### src/rtl/sad_trigger_qualifier_pkg.sv
// Shared definitions for the SAD trigger qualifier: state encoding and a
// saturating increment helper used by the match and miss counters.
package sad_trigger_qualifier_pkg;

    typedef logic [1:0] state_t;

    localparam state_t ST_IDLE    = 2'd0;
    localparam state_t ST_WAIT    = 2'd1;
    localparam state_t ST_PULSE   = 2'd2;
    localparam state_t ST_HOLDOFF = 2'd3;

    // Increment val, holding at the all-ones value of a 'bits'-wide counter.
    function automatic logic [31:0] sat_inc(input logic [31:0] val, input int unsigned bits);
        logic [31:0] max_val;
        max_val = (bits >= 32) ? 32'hFFFF_FFFF : ((32'd1 << bits) - 32'd1);
        return (val >= max_val) ? max_val : (val + 32'd1);
    endfunction

endpackage

### src/rtl/sad_trigger_qualifier_edge_detect.sv
// Registered rising-edge detector: rise is high in the cycle din goes 0->1.
module sad_edge_detect (
    input  logic clk_adc,
    input  logic reset,
    input  logic din,
    output logic rise
);

    logic din_q;

    always_ff @(posedge clk_adc) begin
        if (reset) begin
            din_q <= 1'b0;
        end else begin
            din_q <= din;
        end
    end

    assign rise = din & ~din_q;

endmodule

### src/rtl/sad_trigger_qualifier.sv
// Qualifies raw SAD matches into one scope trigger per arm: Nth-match select,
// programmable pulse width and holdoff. Define SAD_TRIG_MISS_CNT_EN for missed_count.
module sad_trigger_qualifier
    import sad_trigger_qualifier_pkg::*;
#(
    parameter int pCOUNT_BITS   = 16,
    parameter int pPULSE_BITS   = 8,
    parameter int pHOLDOFF_BITS = 16
) (
    input  logic                     clk_adc,
    input  logic                     reset,
    input  logic                     armed_and_ready,
    input  logic                     sad_trigger_in,
    input  logic [pCOUNT_BITS-1:0]   trig_num,
    input  logic [pPULSE_BITS-1:0]   pulse_cycles,
    input  logic [pHOLDOFF_BITS-1:0] holdoff_cycles,
    output logic                     trigger,
    output logic                     busy,
    output logic                     fired,
    output logic [pCOUNT_BITS-1:0]   match_count
`ifdef SAD_TRIG_MISS_CNT_EN
    ,
    output logic [pCOUNT_BITS-1:0]   missed_count
`endif
);

    logic arm_rise;
    logic match_rise;

    sad_edge_detect u_arm_edge (
        .clk_adc (clk_adc),
        .reset   (reset),
        .din     (armed_and_ready),
        .rise    (arm_rise)
    );

    sad_edge_detect u_match_edge (
        .clk_adc (clk_adc),
        .reset   (reset),
        .din     (sad_trigger_in),
        .rise    (match_rise)
    );

    state_t                   state_q, state_d;
    logic [pCOUNT_BITS-1:0]   match_count_q, match_count_d;
    logic                     fired_q, fired_d;
    logic                     trigger_q, trigger_d;
    logic [pPULSE_BITS-1:0]   pulse_cnt_q, pulse_cnt_d;
    logic [pHOLDOFF_BITS-1:0] holdoff_cnt_q, holdoff_cnt_d;
    logic [pCOUNT_BITS-1:0]   trig_num_q, trig_num_d;
    logic [pPULSE_BITS-1:0]   pulse_len_q, pulse_len_d;
    logic [pHOLDOFF_BITS-1:0] holdoff_len_q, holdoff_len_d;

    // Compare with one extra bit so a saturated counter can never match.
    logic [pCOUNT_BITS:0] count_plus1;
    logic                 fire_hit;

    assign count_plus1 = {1'b0, match_count_q} + {{pCOUNT_BITS{1'b0}}, 1'b1};
    assign fire_hit    = (count_plus1 == {1'b0, trig_num_q});

    always_ff @(posedge clk_adc) begin
        if (reset) begin
            state_q       <= ST_IDLE;
            match_count_q <= '0;
            fired_q       <= 1'b0;
            trigger_q     <= 1'b0;
            pulse_cnt_q   <= '0;
            holdoff_cnt_q <= '0;
            trig_num_q    <= '0;
            pulse_len_q   <= '0;
            holdoff_len_q <= '0;
        end else begin
            state_q       <= state_d;
            match_count_q <= match_count_d;
            fired_q       <= fired_d;
            trigger_q     <= trigger_d;
            pulse_cnt_q   <= pulse_cnt_d;
            holdoff_cnt_q <= holdoff_cnt_d;
            trig_num_q    <= trig_num_d;
            pulse_len_q   <= pulse_len_d;
            holdoff_len_q <= holdoff_len_d;
        end
    end

    always_comb begin
        state_d       = state_q;
        match_count_d = match_count_q;
        fired_d       = fired_q;
        trigger_d     = trigger_q;
        pulse_cnt_d   = pulse_cnt_q;
        holdoff_cnt_d = holdoff_cnt_q;
        trig_num_d    = trig_num_q;
        pulse_len_d   = pulse_len_q;
        holdoff_len_d = holdoff_len_q;
        case (state_q)
            ST_IDLE: begin
                if (arm_rise) begin
                    state_d       = ST_WAIT;
                    match_count_d = '0;
                    fired_d       = 1'b0;
                    trig_num_d    = (trig_num == '0) ? pCOUNT_BITS'(1) : trig_num;
                    pulse_len_d   = (pulse_cycles == '0) ? pPULSE_BITS'(1) : pulse_cycles;
                    holdoff_len_d = holdoff_cycles;
                end
            end
            ST_WAIT: begin
                if (!armed_and_ready) begin
                    state_d = ST_IDLE;
                end else if (match_rise) begin
                    match_count_d = pCOUNT_BITS'(sat_inc(32'(match_count_q), pCOUNT_BITS));
                    if (fire_hit) begin
                        state_d     = ST_PULSE;
                        trigger_d   = 1'b1;
                        fired_d     = 1'b1;
                        pulse_cnt_d = pulse_len_q;
                    end
                end
            end
            ST_PULSE: begin
                if (pulse_cnt_q <= pPULSE_BITS'(1)) begin
                    trigger_d = 1'b0;
                    if (holdoff_len_q != '0) begin
                        state_d       = ST_HOLDOFF;
                        holdoff_cnt_d = holdoff_len_q;
                    end else begin
                        state_d = ST_IDLE;
                    end
                end else begin
                    pulse_cnt_d = pulse_cnt_q - pPULSE_BITS'(1);
                end
            end
            ST_HOLDOFF: begin
                if (holdoff_cnt_q <= pHOLDOFF_BITS'(1)) begin
                    state_d = ST_IDLE;
                end else begin
                    holdoff_cnt_d = holdoff_cnt_q - pHOLDOFF_BITS'(1);
                end
            end
            default: state_d = ST_IDLE;
        endcase
    end

    always_comb begin
        trigger     = trigger_q;
        busy        = (state_q != ST_IDLE);
        fired       = fired_q;
        match_count = match_count_q;
    end

`ifdef SAD_TRIG_MISS_CNT_EN
    logic [pCOUNT_BITS-1:0] missed_count_q, missed_count_d;

    always_ff @(posedge clk_adc) begin
        if (reset) begin
            missed_count_q <= '0;
        end else begin
            missed_count_q <= missed_count_d;
        end
    end

    always_comb begin
        missed_count_d = missed_count_q;
        if (state_q == ST_IDLE && arm_rise) begin
            missed_count_d = '0;
        end else if ((state_q == ST_PULSE || state_q == ST_HOLDOFF) && match_rise) begin
            missed_count_d = pCOUNT_BITS'(sat_inc(32'(missed_count_q), pCOUNT_BITS));
        end
    end

    assign missed_count = missed_count_q;
`endif

endmodule

### config.mk
export PLATFORM = asap7
export DESIGN_NAME = sad_trigger_qualifier
export DESIGN_NICKNAME = d
export VERILOG_FILES = /design/src/rtl/sad_trigger_qualifier_pkg.sv /design/src/rtl/sad_trigger_qualifier_edge_detect.sv /design/src/rtl/sad_trigger_qualifier.sv
export SDC_FILE = /design/constraint.sdc
export NUM_CORES = 1
export LEC_CHECK = 0
export BUFFER_PORTS_ARGS = -buffer_cell BUFx2_ASAP7_75t_R
export CAP_MARGIN = 20
export CORE_MARGIN = 3
export CORE_UTILIZATION = 35
export CORNER = BC
export CTS_BUF_LIST = BUFx16f_ASAP7_75t_R
export CTS_CLUSTER_DIAMETER = 25
export DETAILED_ROUTE_END_ITERATION = 12
export GPL_TIMING_DRIVEN = 0
export SLEW_MARGIN = 30
export SYNTH_ARGS = -nofsm -noshare
export SYNTH_HDL_FRONTEND = slang
export SYNTH_HIERARCHICAL = 1
export SYNTH_MINIMUM_KEEP_SIZE = 0
export SYNTH_SLANG_ARGS = --single-unit
### constraint.sdc
# times in ps, capacitances in fF
create_clock -name clk_adc -period 320 [get_ports clk_adc]
set_input_delay 32 -clock clk_adc [delete_from_list [all_inputs] [get_ports clk_adc]]
set_output_delay 32 -clock clk_adc [all_outputs]
set_load 2 [all_outputs]
==> flow_metrics.py, run 1 <==
metrics = {
    "worst_setup_path": {
        "crit_fanout": 10,
        "worst_setup_path_end_kind": "register",
        "critPathLaunch": "match_count[0]$_SDFFE_PP0P_",
        "reg2regPathDepth": 11,
        "slowest_delay_ps": 40,
        "cp.arrival_ps": 344,
        "worst-endpoint-required_ps": 347,
        "rr_endpoint": "pulse_cnt_q[0]$_SDFFE_PP0P_",
        "crit_slowest_cell": "OR5x1",
        "r2r_slack_ps": 3,
        "path_class": "reg2reg",
        "path_cells": "BUFx6f -> OR5x1 -> BUFx6f -> OR5x1 -> OR3x1 -> OA211x2 -> AND5x2 -> AO21x2 -> BUFx12f -> NAND2x2 -> OA211x2",
        "startpoint_type": "register",
        "r2r-start": "match_count[0]$_SDFFE_PP0P_",
    },
    "global_routing": {
        "grt_util_m2_pct": 12.58,
        "grt_overflow": 0,
        "grt_use_m4_pct": 1.747,
        "grt_usage_pct": 5.458,
        "grt-busiest-layer": "M2",
        "grt_pass1_wl_mm": 2.856,
        "grt_pass1_vias": 5197,
        "globalRoutem3Util_pct": 10.11,
        "grt_max_degree": 13,
    },
    "layout": {
        "fillers": 1022,
        "diodes": 0,
        "multi_input_area_um2": 41.84,
        "regArea_um2": 25.09,
        "drive_above_1_share_pct": 41.44,
        "final_nets": 694,
        "area_growth_syn_to_layout_pct": 15.74,
    },
    "detailed_routing": {
        "firstDrtPassIters": 4,
        "vias_per_cell": 7.512,
        "drtAntennaViolNets": 0,
        "wl_per_cell_um": 2.533,
        "num_vias": 5694,
        "remaining_drc_errors": 0,
        "dr.first_iter.drc_count": 78,
        "finalWirelength_mm": 1.920,
    },
    "timing": {
        "worstMarginPinSlew_ps": 71.01,
        "fin_crit_sh_pct": 98.95,
        "slew_viol_final": 0,
        "hold_viol_final": 0,
        "fin_skew_ps": 4.007,
        "final-setup-viol-count": 0,
        "rsz0062_at_grt": "yes",
        "slew_headroom_pct": 77.81,
        "fmax_mhz": 3158,
        "setup_ws_ps": 3.365,
        "fin_crit_ps": 316.6,
    },
    "clocking": {
        "clockRootBuffer": "BUFx16f",
        "cts_sinks": 86,
        "cts_hold_buf": 0,
        "cts_buffers": 9,
        "htreeDepth": 3,
        "clkLatencyLatePin_ps": 39,
        "clockBufferDepth": 2,
        "clk_pin_slew_worst_paths_ps": 9,
        "cts_tree": "built",
    },
    "synthesis": {
        "syn_inst": 572,
        "ys_types": 42,
        "syn-num-nets": 616,
        "synth_seq_cells": 86,
        "synth_warnings": 34,
        "syn_area_per_cell_um2": 0.1266,
        "synthArstFlopShare_pct": 0,
        "synth-main-ff-cell": "DFFHQNx1",
        "synthesis.area_um2": 72.42,
        "ys_seq_area_share_pct": 34.63,
    },
    "placed_design": {
        "io_buffers": 62,
        "dpl_worst_slack_ps": -16.95,
        "post-dp-hpwl_mm": 1.452,
        "gp_congestion": 0.5659,
    },
    "hold_path": {
        "worst_hold_path.endpoint": "u_match_edge/din_q$_SDFF_PP0_",
        "worstHoldStart": "sad_trigger_in",
        "hold_class": "in2reg",
        "min_path_cells": 2,
    },
    "power_and_ir_drop": {
        "powerDensity_nw_per_um2": 21800,
        "peakVddDrop_v": 0.006180,
        "p_leak_nw": 56.56,
        "p_total_mw": 1.827,
    },
    "floorplanning": {
        "fp.dieH_um": 20.38,
        "fp-row-count": 52,
        "die_w_um": 20.38,
        "start_util_pct": 36.05,
        "die_area_um2": 415.5,
        "core-area_um2": 200.9,
        "ios": 63,
    },
    "outcome": {
        "outcome": "complete, no violations",
    },
    "flow_run": {
        "drv_cap": 0,
    },
}
-- stage by stage --
step	hold WS, ps	area, µm²	instances	util (%)	setup TNS (ps)
floorplan	33.95	72.42	572	-	0
global placement	42.65	79.97	738	39.80	-44.30
detailed placement	41.99	79.97	738	39.80	-50.65
CTS	8.748	83.46	756	41.54	0
global route	10.53	83.82	758	41.72	-1.296
finish	11.09	83.82	758	41.72	0
-- sequential cells by signal (all words and copies together) (netlist names) --
| signal | flops |
|---|---|
| u_match_edge/din_q | 1 |
| fired | 1 |
| holdoff_len_q | 16 |
| trig_num_q | 16 |
| trigger | 1 |
| pulse_len_q | 8 |
| pulse_cnt_q | 8 |
| holdoff_cnt_q | 16 |
| u_arm_edge/din_q | 1 |
| match_count | 16 |
| state_q | 2 |
-- critical path, delay by kind of cell (launching register included) --
family / cells / cell delay [ps]
and+or+nand+nor: 5 / 137
AOI/OAI and AO/OA: 3 / 74
DFF: 1 / 37
buffers and inverters: 3 / 52
-- layout by cell type, fill, tap and decap left out, types with 12 or more instances in the layout --
cell type | synthesis | final
AND2x2 | 22 | 22
AND3x1 | 19 | 19
AO21x1 | 43 | 43
BUFx2 | 33 | 95
DFFHQNx1 | 86 | 85
INVx1 | 52 | 54
NAND2x1 | 53 | 53
NOR2x1 | 22 | 22
OA211x2 | 56 | 56
OA21x2 | 25 | 25
OR3x1 | 23 | 23
XNOR2x2 | 12 | 12
-- layer usage --
layer	share of wire, %	wire, µm
M7	0	0
M3	44	844
M6	0	0
M4	9.7	187
M5	5.0	96
M2	41	791
-- repair_timing --
item / in CTS / in global routing
endpoints found under the hold margin: 0 / 0
pin swaps: 2 / 2
resized for setup: 1 / 2
gates cloned: 0 / 0
setup buffers: 3 / 2
setup endpoints to repair: 8 / 2
-- synth_stat cells (2+ instances only) --
library cell  count  area share, %
AO221x1           6            1.2
OAI21x1          11            1.8
OA211x2          56            9.0
AO22x1            8            1.4
OR3x4             2           0.36
INVx2             2           0.16
AOI211x1          5            1.2
OR3x1            23            2.8
XNOR2x2          12            2.7
NOR2x1           22            2.7
AOI21x1          11            1.8
AND2x2           22            2.7
OR3x2             3           0.42
OR2x2            11            1.3
AND4x1            9            1.3
OR5x1             5           0.81
XNOR2x1           2           0.48
NAND2x1          53            6.4
DFFHQNx1         86             35
NAND2x2           2           0.40
XOR2x2            6            1.3
AO32x1            3           0.48
BUFx6f            3           0.60
AND5x1            8            1.3
OAI22x1           5            1.0
INVx1            52            3.1
BUFx2            33            3.3
AOI221x1          2           0.56
AO21x1           43            5.2
OA21x2           25            3.5
AND2x4            4           0.81
AND3x1           19            2.3
OR4x1             9            1.3
-- how the worst max path moves through the flow --
stage / end / slack, ps / cells past startpoint
floorplan: pulse_cnt_q[3]$_SDFFE_PP0P_ / 1 / 10
global placement: pulse_cnt_q[3]$_SDFFE_PP0P_ / -16 / 10
detailed placement: pulse_cnt_q[3]$_SDFFE_PP0P_ / -17 / 10
CTS: pulse_cnt_q[0]$_SDFFE_PP0P_ / 1 / 11
global route: pulse_cnt_q[3]$_SDFFE_PP0P_ / -1 / 11
finish: pulse_cnt_q[0]$_SDFFE_PP0P_ / 3 / 11
-- power by group --
| part | switching (mW) | internal, mW |
|---|---|---|
| Clock | 0.169 | 0.260 |
| Sequential | 0.0751 | 0.552 |
| Combinational | 0.392 | 0.379 |
| Total | 0.636 | 1.19 |
-- logic make-up after synthesis --
| logic type | share of synthesized area [%] |
|---|---|
| adder cells (fa/ha/maj) | 0.1812 |
| buffers and inverters | 7.852 |
| AO/OA/AOI/OAI | 27.34 |
| flip-flops | 34.63 |
| AND/OR/NAND/NOR | 25.53 |
| XOR/XNOR | 4.469 |
-- layout make-up --
| class | count | share of cell area (%) |
|---|---|---|
| sequential | 86 | 29.94 |
| multi-input combinational | 393 | 49.92 |
| timing repair buffer | 67 | 5.914 |
| clock buffer | 9 | 3.444 |
| inverter | 54 | 2.853 |
| clock inverter | 6 | 0.3827 |
| buffer | 39 | 3.931 |
| tap | 104 | 3.618 |
Power figures use the tool's default switching activity.
==> run 2, diff against run 1 <==
--- a/config.mk
+++ b/config.mk
@@ -10,7 +10,6 @@
 export CORE_MARGIN = 3
 export CORE_UTILIZATION = 35
 export CORNER = BC
-export CTS_BUF_LIST = BUFx16f_ASAP7_75t_R
 export CTS_CLUSTER_DIAMETER = 25
 export DETAILED_ROUTE_END_ITERATION = 12
 export GPL_TIMING_DRIVEN = 0
==> run 2 against run 1 <==
  * Global-route usage is essentially flat
  * First-iteration DRC count grew 3.8%
  * Cell count grew 1.1%
  * Non-clock buffer count grew 8
  * Utilization shrank 0.54 points
  * Combinational power is essentially flat
  * Clock skew grew 0.080 ps
  * Largest cell class unchanged
==> flow_metrics.py, run 2 (synthesis gave the netlist of run 1 again) <==
metrics = {
    "outcome": {
        "outcome": "complete, no violations",
    },
    "floorplanning": {
        "ios": 63,
        "start_util_pct": 36.05,
        "die_area_um2": 415.5,
        "core-area_um2": 200.9,
        "die_w_um": 20.38,
        "fp.dieH_um": 20.38,
        "fp-row-count": 52,
    },
    "worst_setup_path": {
        "path_class": "reg2reg",
        "cp.depth": 10,
        "startpoint_type": "register",
        "worst-endpoint-required_ps": 360,
        "cp_top_family": "simple AND/OR/NAND/NOR gates",
        "crit_fanout": 10,
        "worst_setup_path_end_kind": "register",
        "crit_slowest_cell": "DFFHQNx1",
        "crit_buf_inv": 2,
        "reg2regPathDepth": 10,
        "path_cells": "OR5x1 -> BUFx6f -> OR5x2 -> OR4x2 -> XNOR2x1 -> AND5x2 -> AO21x2 -> BUFx12f -> AND3x1 -> OA21x2",
        "cp.arrival_ps": 358,
        "slowest_delay_ps": 51,
    },
    "clocking": {
        "clkLatencyLatePin_ps": 49,
        "cts_sinks": 86,
        "cts_tree": "built",
        "clk_pin_slew_worst_paths_ps": 21,
        "clockBufferDepth": 2,
        "clockRootBuffer": "BUFx4",
        "htreeDepth": 3,
        "cts_buffers": 9,
    },
    "power_and_ir_drop": {
        "p_leak_nw": 54.93,
        "powerDensity_nw_per_um2": 19770,
        "peakVddDrop_v": 0.004596,
    },
    "timing": {
        "hold_viol_final": 0,
        "fmax_mhz": 3152,
        "slew_viol_final": 0,
        "worstMarginPinSlew_ps": 70.03,
        "final-setup-viol-count": 0,
        "rsz0062_at_grt": "yes",
        "fin_crit_sh_pct": 99.15,
        "slew_headroom_pct": 78.12,
        "fin_crit_ps": 317.3,
        "fin_skew_ps": 4.087,
        "hold_ws_ps": 3.274,
    },
    "global_routing": {
        "grt_usage_pct": 5.450,
        "grt_pass1_wl_mm": 2.853,
        "grt_pass1_vias": 5193,
        "grt_overflow": 0,
        "grt_max_degree": 13,
    },
    "layout": {
        "final_cell_mix": "105 x BUFx2, 85 x DFFHQNx1, 56 x OA211x2",
        "final_nets": 702,
        "area_growth_syn_to_layout_pct": 14.23,
        "drive_above_1_share_pct": 42.45,
        "layout_commonest_cell": "BUFx2",
        "final_cells": 766,
        "diodes": 0,
        "final_core_util_pct": 41.18,
    },
    "hold_path": {
        "min_path_cells": 2,
        "hold_class": "in2reg",
    },
    "detailed_routing": {
        "firstDrtPassIters": 4,
        "finalWirelength_mm": 1.917,
        "drtAntennaViolNets": 0,
        "vias_per_cell": 7.497,
        "dr.first_iter.drc_count": 81,
        "num_vias": 5743,
        "remaining_drc_errors": 0,
        "wl_per_cell_um": 2.503,
    },
    "flow_run": {
        "drv_cap": 0,
    },
    "placed_design": {
        "io_buffers": 62,
        "dp_cells": 738,
        "gp_congestion": 0.5659,
        "post-dp-hpwl_mm": 1.452,
    },
}
run 2: cell types whose count changed in the layout (fill, tap and decap cells not counted):
cell,before,now
BUFx2,95,105
BUFx4f,0,4
BUFx4,1,10
BUFx16f,9,0
INVx2,6,2
INVx1,54,52
run 2: final timing paths:
check,start,end,slack [ps]
worst max-delay path,match_count[2]$_SDFFE_PP0P_,pulse_cnt_q[3]$_SDFFE_PP0P_,3
worst max register to register,match_count[2]$_SDFFE_PP0P_,pulse_cnt_q[3]$_SDFFE_PP0P_,3
worst min register to register,fired$_SDFFE_PP0P_,fired$_SDFFE_PP0P_,43
worst min-delay path,trig_num[3],trig_num_q[3]$_SDFFE_PP0P_,3
run 2: area by class of cell:
class                   count  area (µm²)
plain buffers              39       3.295
clock buffers              15       1.531
fillers                  1045       118.2
inverters                  54       2.391
multi-input cells         393       41.84
flip-flops and latches     86       25.09
well taps                 104       3.033
repair buffers             75       5.540
run 2: power by group:
| part | switching [mW] | internal (mW) | leakage (nW) |
|---|---|---|---|
| combinational | 0.392 | 0.381 | 39.7 |
| clock | 0.136 | 0.105 | 1.12 |
| sequential | 0.0750 | 0.546 | 14.1 |
| total | 0.603 | 1.03 | 54.9 |
run 2: metal layers:
metal  track usage [%]  wire length [µm]
M2               12.53               772
M3               10.13               851
M4               1.944               204
M5               2.009                89
M6                   0                 0
M7                   0                 0
run 2: what timing repair did:
action                                  in CTS  in global routing
endpoints found under the setup margin       9                  2
setup buffers                                3                  2
pin swaps                                    2                  2
resized for setup                            1                  2
hold buffers                                 2                  6
hold endpoints to repair                     2                  6
run 2: stage by stage:
step	setup WS [ps]	cell area, µm²	setup TNS, ps	total power, mW
final	2.731	82.73	0	1.635
after global routing	-1.616	82.73	-1.616	1.687
after CTS	1.414	81.93	0	1.630
after detailed placement	-16.95	79.97	-50.65	1.400
after global placement	-16.13	79.97	-44.30	1.393
after floorplan	1.249	72.42	0	1.292
==> run 3, diff against run 2 <==
--- a/config.mk
+++ b/config.mk
@@ -7,12 +7,15 @@
 export LEC_CHECK = 0
 export BUFFER_PORTS_ARGS = -buffer_cell BUFx2_ASAP7_75t_R
 export CAP_MARGIN = 20
+export CELL_PAD_IN_SITES_DETAIL_PLACEMENT = 1
+export CELL_PAD_IN_SITES_GLOBAL_PLACEMENT = 2
 export CORE_MARGIN = 3
 export CORE_UTILIZATION = 35
 export CORNER = BC
 export CTS_CLUSTER_DIAMETER = 25
 export DETAILED_ROUTE_END_ITERATION = 12
 export GPL_TIMING_DRIVEN = 0
+export PLACE_DENSITY_LB_ADDON = 0.1
 export SLEW_MARGIN = 30
 export SYNTH_ARGS = -nofsm -noshare
 export SYNTH_HDL_FRONTEND = slang
==> run 3 against run 2 <==
  * Setup slack better by 5.9 ps
  * Worst hold slack better by 1.1 ps
  * Sequential power hardly changed
  * Fmax is 1.9% higher
  * Cell count is 3.9% higher
==> flow_metrics.py, run 3 (synthesis gave the netlist of run 1 again) <==
metrics = {
    "worst_setup_path": {
        "cp_top_family": "simple AND/OR/NAND/NOR gates",
        "path_class": "reg2reg",
        "worst_setup_path_end_kind": "register",
        "slowest_delay_ps": 40,
        "cp.arrival_ps": 354,
        "crit_buf_inv": 3,
        "crit_slowest_cell": "OR5x2",
        "crit_fanout": 10,
        "worst-endpoint-required_ps": 362,
        "path_cells": "BUFx6f -> OR5x1 -> BUFx6f -> OR5x2 -> OR3x4 -> XNOR2x1 -> AOI211x1 -> AO21x2 -> BUFx12f -> AND3x1 -> OA21x2",
        "crit_path_frequent_cell": "BUFx6f",
        "startpoint_type": "register",
    },
    "power_and_ir_drop": {
        "p_total_mw": 1.668,
        "powerDensity_nw_per_um2": 19590,
        "peakVddDrop_v": 0.004454,
        "p_leak_nw": 57.10,
    },
    "global_routing": {
        "grt_pass1_wl_mm": 3.139,
        "grt_usage_pct": 6.126,
        "grt_pass1_vias": 5384,
        "grt_overflow": 0,
        "grt_max_degree": 14,
    },
    "layout": {
        "final_cell_mix": "129 x BUFx2, 85 x DFFHQNx1, 56 x OA211x2",
        "final_nets": 731,
        "fin_area_um2": 85.12,
        "diodes": 0,
        "area_growth_syn_to_layout_pct": 17.54,
        "layout_commonest_cell": "BUFx2",
        "drive_above_1_share_pct": 44.94,
        "fillers": 1307,
    },
    "placed_design": {
        "io_buffers": 62,
        "post-dp-hpwl_mm": 1.603,
        "postPlaceCellArea_um2": 79.97,
        "dpl_worst_slack_ps": -20.94,
        "gp_congestion": 0.5507,
    },
    "timing": {
        "fin_crit_sh_pct": 97.31,
        "rsz0062_at_grt": "no",
        "worstMarginPinSlew_ps": 59.33,
        "final-setup-viol-count": 0,
        "hold_viol_final": 0,
        "slew_headroom_pct": 81.46,
        "fmax_mhz": 3211,
        "fin_skew_ps": 3.544,
        "setup_ws_ps": 8.602,
        "hold_ws_ps": 4.342,
        "fin_crit_ps": 311.4,
        "fin_tns_setup_ps": 0,
        "slew_viol_final": 0,
    },
    "floorplanning": {
        "start_util_pct": 36.05,
        "die_w_um": 20.38,
        "fp.dieH_um": 20.38,
        "die_area_um2": 415.5,
        "fp-row-count": 52,
        "ios": 63,
        "core-area_um2": 200.9,
    },
    "detailed_routing": {
        "route.m3.wl_um": 981,
        "num_vias": 5803,
        "finalWirelength_mm": 2.152,
        "routed-wl-m4_um": 162,
        "vias_per_cell": 7.290,
        "drtAntennaViolNets": 0,
        "dr.first_iter.drc_count": 104,
        "wl_per_cell_um": 2.704,
        "wl_m2_um": 898,
        "firstDrtPassIters": 4,
        "remaining_drc_errors": 0,
    },
    "flow_run": {
        "drv_cap": 0,
    },
    "clocking": {
        "clockBufferDepth": 2,
        "cts_tree": "built",
        "cts_buffers": 9,
        "clockRootBuffer": "BUFx4",
        "clk_pin_slew_worst_paths_ps": 20,
        "cts_sinks": 86,
        "htreeDepth": 3,
        "clkLatencyLatePin_ps": 49,
    },
    "hold_path": {
        "hold_class": "in2reg",
    },
    "outcome": {
        "outcome": "complete, no violations",
    },
}
[run 3: cell types whose count changed in the layout (fill, tap and decap cells not counted)]
| cell | delta |
|---|---|
| BUFx12 | +1 |
| BUFx2 | +24 |
| BUFx6f | +1 |
| BUFx4f | -3 |
| INVx5 | +1 |
| INVx3 | +1 |
| BUFx3 | +5 |
[run 3: layout make-up]
class | count | area [µm²] | area share, %
Buffer | 39 | 3.295 | 3.871
Inverter | 54 | 2.391 | 2.809
Sequential cell | 86 | 25.09 | 29.48
Tap cell | 104 | 3.033 | 3.563
Clock inverter | 2 | 0.1750 | 0.2055
Multi-Input combinational cell | 393 | 41.84 | 49.16
Timing Repair Buffer | 104 | 7.800 | 9.164
Clock buffer | 14 | 1.487 | 1.747
[run 3: worst paths after layout]
kind,to,slack (ps),start,cells past startpoint
min reg2reg,fired$_SDFFE_PP0P_,42,fired$_SDFFE_PP0P_,1
min,trig_num_q[14]$_SDFFE_PP0P_,4,trig_num[14],2
max reg2reg,pulse_cnt_q[3]$_SDFFE_PP0P_,9,match_count[0]$_SDFFE_PP0P_,11
max,pulse_cnt_q[3]$_SDFFE_PP0P_,9,match_count[0]$_SDFFE_PP0P_,11
[run 3: per-stage QoR]
stage                     util [%]  std cells
after detailed placement     39.80        738
after global placement       39.80        738
final                        42.37        796
after global routing         42.37        796
after CTS                    41.61        778
after floorplan                  -        572
[run 3: power breakdown]
group / internal, mW / total [mW] / switching [mW]
clock: 0.112 / 0.259 / 0.148
sequential: 0.546 / 0.621 / 0.0756
combinational: 0.390 / 0.787 / 0.397
[run 3: routing by layer]
metal	GRT usage, %	share of wire (%)	up-vias
M1	-	-	2254
M2	14.04	42	3246
M3	11.38	46	248
M4	2.057	7.5	55
M5	2.442	5.2	0
M6	0	0	0
M7	0	0	-
[run 3: timing repair]
action | 4_1_cts | 5_1_grt
hold buffers | 22 | 9
setup buffers | 2 | 9
endpoints found under the setup margin | 10 | 3
pin swaps | 1 | 7
hold endpoints to repair | 21 | 9
resized for setup | 2 | 2
